`src/rtl/buf_fifo.sv`:
```
// buf_fifo: parametrised single-clock FIFO between the instruction-side
// producer and the execute-side consumer.
//
// Build option: define BUF_FIFO_FWFT_EN for first-word-fall-through output
// (rd_data shows the head combinationally, rd_valid = !empty, rd_en pops).
// Without it, rd_data is a register loaded on an accepted read and rd_valid
// is a one-cycle pulse aligned with the loaded word.
//
// Ports:
//   clk, rst_n         clock, asynchronous active-low reset
//   flush              synchronous clear of pointers, flags and rd_valid
//   wr_en, wr_data     write request and data (dropped while full)
//   rd_en              read request (ignored while empty)
//   rd_data, rd_valid  read data and its valid qualifier
//   full, empty        occupancy == DEPTH / occupancy == 0
//   almost_full        occupancy >= AF_LVL
//   count              occupancy, 0..DEPTH
//   ovf, udf           sticky overflow / underflow, cleared by flush or reset
module buf_fifo #(
    parameter int DW     = 32,
    parameter int DEPTH  = 16,
    parameter int AW     = $clog2(DEPTH),
    parameter int AF_LVL = DEPTH - 2
) (
    input  logic          clk,
    input  logic          rst_n,
    input  logic          flush,
    input  logic          wr_en,
    input  logic [DW-1:0] wr_data,
    input  logic          rd_en,
    output logic [DW-1:0] rd_data,
    output logic          rd_valid,
    output logic          full,
    output logic          empty,
    output logic          almost_full,
    output logic [AW:0]   count,
    output logic          ovf,
    output logic          udf
);

    // Pointers carry one extra wrap bit so full and empty are distinguishable.
    logic [AW:0]   wp_q, wp_d;
    logic [AW:0]   rp_q, rp_d;
    logic          ovf_q, ovf_d;
    logic          udf_q, udf_d;
    logic          wr_acc;
    logic          rd_acc;
    logic [DW-1:0] ram_q [DEPTH];

    assign empty       = (wp_q == rp_q);
    assign full        = (wp_q[AW-1:0] == rp_q[AW-1:0]) && (wp_q[AW] != rp_q[AW]);
    assign count       = wp_q - rp_q;
    assign almost_full = (count >= (AW+1)'(AF_LVL));
    assign ovf         = ovf_q;
    assign udf         = udf_q;

    // Acceptance looks only at registered status: no bypass in either
    // direction, and flush suppresses both requests.
    assign wr_acc = wr_en & ~full & ~flush;
    assign rd_acc = rd_en & ~empty & ~flush;

    always_comb begin
        wp_d  = wp_q;
        rp_d  = rp_q;
        ovf_d = ovf_q;
        udf_d = udf_q;
        if (flush) begin
            wp_d  = '0;
            rp_d  = '0;
            ovf_d = 1'b0;
            udf_d = 1'b0;
        end else begin
            if (wr_acc)         wp_d  = wp_q + (AW+1)'(1);
            if (rd_acc)         rp_d  = rp_q + (AW+1)'(1);
            if (wr_en && full)  ovf_d = 1'b1;
            if (rd_en && empty) udf_d = 1'b1;
        end
    end

    always_ff @(posedge clk or negedge rst_n) begin
        if (!rst_n) begin
            wp_q  <= '0;
            rp_q  <= '0;
            ovf_q <= 1'b0;
            udf_q <= 1'b0;
        end else begin
            wp_q  <= wp_d;
            rp_q  <= rp_d;
            ovf_q <= ovf_d;
            udf_q <= udf_d;
        end
    end

    // Storage is intentionally not reset.
    always_ff @(posedge clk) begin
        if (wr_acc) ram_q[wp_q[AW-1:0]] <= wr_data;
    end

`ifdef BUF_FIFO_FWFT_EN
    assign rd_data  = ram_q[rp_q[AW-1:0]];
    assign rd_valid = ~empty;
`else
    logic [DW-1:0] rd_data_q, rd_data_d;
    logic          rd_valid_q, rd_valid_d;

    always_comb begin
        rd_data_d  = rd_data_q;
        rd_valid_d = rd_acc;
        if (rd_acc) rd_data_d = ram_q[rp_q[AW-1:0]];
    end

    always_ff @(posedge clk or negedge rst_n) begin
        if (!rst_n) begin
            rd_data_q  <= '0;
            rd_valid_q <= 1'b0;
        end else begin
            rd_data_q  <= rd_data_d;
            rd_valid_q <= rd_valid_d;
        end
    end

    assign rd_data  = rd_data_q;
    assign rd_valid = rd_valid_q;
`endif

endmodule

```
`config.mk`:
```
export PLATFORM = asap7
export DESIGN_NAME = buf_fifo
export DESIGN_NICKNAME = d
export VERILOG_FILES = /design/src/rtl/buf_fifo.sv
export SDC_FILE = /design/constraint.sdc
export NUM_CORES = 1
export LEC_CHECK = 0
export ABC_AREA = 1
export BUFFER_PORTS_ARGS = -buffer_cell BUFx2_ASAP7_75t_R
export CORE_MARGIN = 1
export CORE_UTILIZATION = 45
export CORNER = BC
export DETAILED_ROUTE_END_ITERATION = 8
export GPL_TIMING_DRIVEN = 0
export PLACE_DENSITY = 0.6
export SYNTH_ARGS = -nofsm -noshare
export SYNTH_HDL_FRONTEND = slang
export SYNTH_SLANG_ARGS = --single-unit
```
`constraint.sdc`:
```
# times in ps, capacitances in fF
create_clock -name clk -period 310 [get_ports clk]
set_input_delay 46.5 -clock clk [delete_from_list [all_inputs] [get_ports clk]]
set_output_delay 46.5 -clock clk [all_outputs]
set_load 3 [all_outputs]
```
## Word-level counts from Yosys, hierarchy flattened

Memory sizes are Yosys's and may differ from the RTL's. A register that Yosys moved wholly into a read port is not among the register bits.
Index checks and enable logic that the tools add are counted.

| operators by class | value |
|---|---|
| $lt $le $gt $ge | 1 |
| $mul | 0 |
| add/sub/neg operators | 3 |
| reduce and logical (&&, ||, !) cells | 8 |
| eq/ne operators | 3 |
| muxes and demuxes | 10 |
| divide/modulo/power cells | 0 |
| bitwise gates (word level) | 7 |
| shifts and indexed selects | 0 |

Operator list:

| kind | number |
|---|---|
| 5-bit two-way mux | 4 |
| 5-bit by 1-bit adder with 5-bit output, second input constant | 2 |
| 2-bit nonzero test | 4 |
| 1-bit two-way mux | 6 |
| 5-bit equality test | 1 |
| 5-bit by 4-bit greater-or-equal comparator with 1-bit output, second input constant | 1 |
| 5-bit subtractor | 1 |
| 1-bit AND | 4 |
| 4-bit equality test | 1 |
| 1-bit logical AND | 3 |
| 1-bit inverter | 3 |
| 1-bit zero test | 1 |
| 1-bit inequality test | 1 |

| word-level totals | value |
|---|---|
| RAM bits | 512 |
| latch bits | 0 |
| bits in read-only memories | 0 |
| word-level logic and storage cells | 38 |
| memories kept | 1 |
| bits in registers | 13 |

Memory list:

| name | depth | bits a word | read ports | clocked after memory_dff | write ports | line | text |
|---|---|---|---|---|---|---|---|
| ram_q | 16 | 32 | 1 | 1 | 1 | 48 | `logic [DW-1:0] ram_q [DEPTH];` |

## Logic depth before layout (Yosys ltp)

| depth | value |
|---|---|
| word-level depth | 7 |
| mapped depth | 10 |
| gate-level depth less buffers | 8 |

## Worst setup path before layout

Ideal clock, no wire load.

| path | value |
|---|---|
| path type | register to output |
| start | reg rp_q[0] |
| end | out almost_full |
| buffers on the path | 3 |
| slack | -2.6 ps |
| cell stages (with the launch flop) | 9 |
| arrival time | 266.1 ps |
| path through | DFFASRHQNx1 BUFx2 INVx1 BUFx2 BUFx2 AND2x2 FAx1 NAND2x1 OAI21x1 |

| on the way | value |
|---|---|
| word-level cells in the longest chain between the ends | 2 |

Ends and longest elaborated chain:

| item | line | text |
|---|---|---|
| from (decl) | 43 | `logic [AW:0] rp_q, rp_d;` |
| from (signal assigned) | 88 | `rp_q <= rp_d;` |
| 5-bit subtractor | 52 | `assign count = wp_q - rp_q;` |
| net count[1] | 36 | `output logic [AW:0] count,` |
| 5-bit by 4-bit greater-or-equal comparator with 1-bit output | 53 | `assign almost_full = (count >= (AW+1)'(AF_LVL));` |
| to (decl) | 35 | `output logic almost_full,` |

The timed path passes the listed nets, and every way through them passes these cells.

## Final worst setup path

| path | value |
|---|---|
| start | reg rp_q[1] |
| end | out almost_full |

| on the way | value |
|---|---|
| word-level cells in the longest chain between the ends | 2 |

Ends and longest elaborated chain:

| item | line |
|---|---|
| 5-bit subtractor | 52 |
| 5-bit by 4-bit greater-or-equal comparator with 1-bit output | 53 |

Every way passes these cells.

==> results.toml <==
[worst_setup_path]
crit_fanout = 3
crit_top_cell = "BUFx3"
path_cells = "BUFx6f -> INVx6 -> BUFx12f -> FAx1 -> BUFx3 -> XNOR2x2 -> NAND2x1 -> OAI21x1 -> BUFx3"
crit_required_ps = 264
timing.rr.start = "rp_q[1]$_DFFE_PN0P_"
crit_type = "flip-flop to primary output"
cp-start-kind = "flip-flop"
end_kind = "primary output"
slowest_stage = "DFFASRHQNx1"
cpPeakStageDelay_ps = 50
critPathLaunch = "rp_q[1]$_DFFE_PN0P_"
arrival_ps = 272

[floorplan]
ios = 80
coreArea_sq_um = 1126
die_area_sq_um = 1272
die_h_um = 35.67
fp-row-count = 124
die_w_um = 35.67
initial_core_util = 0.4529

[clocking]
clockBufferDepth = 3
clk_pin_slew_worst_paths_ps = 19
cts_tree = "built"
cts_num_sinks = 557
clk_latency_ps = 76
cts-buffers-inserted = 34
cts_max_level = 2
root_buffer = "BUFx8"

[global_routing]
grt_usage = 0.1427
grt_pass1_vias = 29950
grt_max_degree = 46
grt_pass1_wl_um = 21090
grt-ovfl-total = 0

[cells_and_area]
final_common_cell = "OAI21x1"
insertedDiodeCount = 0
utilization = 0.4820
multi_input_area_sq_um = 283.9
fill_cells = 6023
area_growth_pct = 6.423
finalNetCount = 4154
final_cell_mix = "719 x OAI21x1, 575 x INVx1, 562 x NAND2x1, 515 x NAND3x1, 512 x DFFHQNx1"
drive_above_1_share = 0.1581
seq_area_sq_um = 166.4

[run]
cap_violations = 0

[timing]
fmax_mhz = 3140
setup_violations = 3
fin_crit_sh = 1.027
finalWorstSetupSlack_ps = -8.494
final_max_slew_viol_count = 0
worst_pin_slew_ps = 185.4
grt_setup_unrepaired = "yes"
finalSetupTns_ps = -14.41
skew_ps = 8.453
hold_viol = 0
finalCriticalPeriod_ps = 318.5
max-slew-margin-rel = 0.4207

[synth]
ys_warn_count = 1
ys_seq_area_frac = 0.3261
ys_types = 34
synth_area_leaders = "DFFHQNx1 29%, OAI21x1 16%, NAND3x1 16%"
yosys.area_share.simple = 0.3049
synth_compound_area_frac = 0.2457
netlist_area_sq_um = 510.1
syn_inst = 3947
synth_top_area_frac = 0.2927
synth_xor_area_frac = 0.005088
synth_comb_area_leader = "simple AND/OR/NAND/NOR gates"
synthAdderAreaFrac = 0.0006574
yosys_register_bits = 557
avgSynthCellArea_sq_um = 0.1292
synth_top_cell_by_area = "DFFHQNx1"

[placement]
port-buffer-count = 46
dp_hpwl_um = 11530
gp_congestion = 0.6298

[drt]
vias = 35380
first_iter_violations = 448
ant_nets = 0
avgRoutedWirePerCell_um = 3.446
drt_wl_total_um = 15350
viasPerCell = 7.945
firstDrtPassIters = 5
drc = 0

[hold_path]
hold_class = "input pin to asynchronous set/reset pin"

[outcome]
violations = "setup timing"
outcome = "finished with violations"

[power]
pwr_density_cell_nw_per_um2 = 16890
irDropWorstVdd_mv = 5.946
p_leak_nw = 329.6
cell type report:
class | count | area share
clock inverter | 9 | 0.001289
inverter | 581 | 0.04711
tie | 45 | 0.003626
sequential | 557 | 0.3064
timing repair buffer | 92 | 0.01284
tap | 311 | 0.01671
buffer | 388 | 0.06400
clock buffer | 53 | 0.02500
multi-input combinational | 2417 | 0.5230
final timing paths:
check	endpoint	slack [ps]	depth (start not counted)
max in group asynchronous	rd_data[27]$_DFFE_PN0P_	251	2
setup / recovery	almost_full	-8	9
hold reg to reg	ram_q[11][1]$_DFFE_PP_	42	3
min in group clk	ram_q[0][31]$_DFFE_PP_	8	3
hold / removal	rd_data[2]$_DFFE_PN0P_	7	2
setup reg to reg	rd_data[1]$_DFFE_PN0P_	4	11
report_power, final:
| group | total [mW] | leakage [nW] | switching, mW | internal (mW) |
|---|---|---|---|---|
| logic | 3.53 | 227 | 2.30 | 1.23 |
| clock network | 2.30 | 13.8 | 1.07 | 1.23 |
| registers | 3.34 | 88.5 | 0.157 | 3.18 |
synth_stat cells:
| library cell | number |
|---|---|
| XNOR2x1 | 1 |
| BUFx3 | 28 |
| AO21x1 | 114 |
| TIEHIx1 | 1 |
| BUFx12f | 7 |
| DFFASRHQNx1 | 45 |
| BUFx4f | 6 |
| NOR2x1 | 158 |
| NOR3x1 | 14 |
| NAND3x1 | 515 |
| FAx1 | 1 |
| BUFx5 | 6 |
| OAI21x1 | 719 |
| BUFx6f | 30 |
| XOR2x2 | 8 |
| INVx1 | 579 |
| OAI22x1 | 49 |
| BUFx2 | 262 |
| AOI211x1 | 58 |
| XOR2x1 | 1 |
| INVx2 | 2 |
| AOI21x1 | 106 |
| NAND2x2 | 1 |
| OA21x2 | 15 |
| AND2x2 | 73 |
| OR2x2 | 1 |
| NAND2x1 | 563 |
| DFFHQNx1 | 512 |
| XNOR2x2 | 6 |
| AND3x1 | 10 |
| AOI22x1 | 2 |
| BUFx4 | 52 |
| NOR2x2 | 1 |
| MAJx2 | 1 |
metrics by stage:
step / worst slack, ps / instance area, sq um / std cells / power (mW) / hold slack (ps)
2_1_floorplan: 2.261 / 512.1 / 3991 / 6.151 / 29.60
3_3_place_gp: -52.79 / 524.5 / 4348 / 6.854 / 41.55
3_5_place_dp: -51.79 / 524.5 / 4348 / 6.868 / 41.77
4_1_cts: -22.43 / 543.0 / 4453 / 9.161 / 0.4597
5_1_grt: -20.82 / 542.9 / 4453 / 9.374 / 1.769
6_report: -8.494 / 542.9 / 4453 / 9.167 / 6.502
flip-flops by register name, summed over array words and instances, names as in the netlist:
name,cells
udf,1
rp_q,5
rd_valid,1
rd_data,32
ram_q,512
ovf,1
wp_q,5
cell families (layout without fill, tap and decap cells):
group | Yosys count | count (layout)
buf+inv | 972 | 1123
simple gates | 1336 | 1336
other cells | 1 | 45
xor+xnor | 16 | 16
flops | 557 | 557
fa+ha+maj | 2 | 2
compound gates | 1063 | 1063
repair_timing:
action / 4_1_cts / 5_1_grt
gates resized for setup: 38 / 6
setup endpoints to repair: 31 / 39
setup buffers: 9 / 2
hold buffers: 35 / 0
pin swaps: 5 / 6
endpoints found under the hold margin: 118 / 0
routing by layer:
layer	up-vias	track usage	routed length (um)
M1	12890	-	-
M4	187	0.03357	1491
M7	-	0	4
M6	7	0	0
M2	20430	0.3413	6005
M5	7	0.01919	292
M3	1856	0.2962	7552
critical path: cells and delay by family, from the launching register on:
| kind | cells | cell delay, ps |
|---|---|---|
| buffers and inverters | 5 | 71 |
| flip-flops | 1 | 50 |
| XOR/XNOR | 1 | 26 |
| adder cells (fa/ha/maj) | 1 | 25 |
| AND/OR/NAND/NOR | 1 | 9 |
| AO/OA/AOI/OAI | 1 | 8 |
Note: power is estimated with default switching activity, not from simulation.
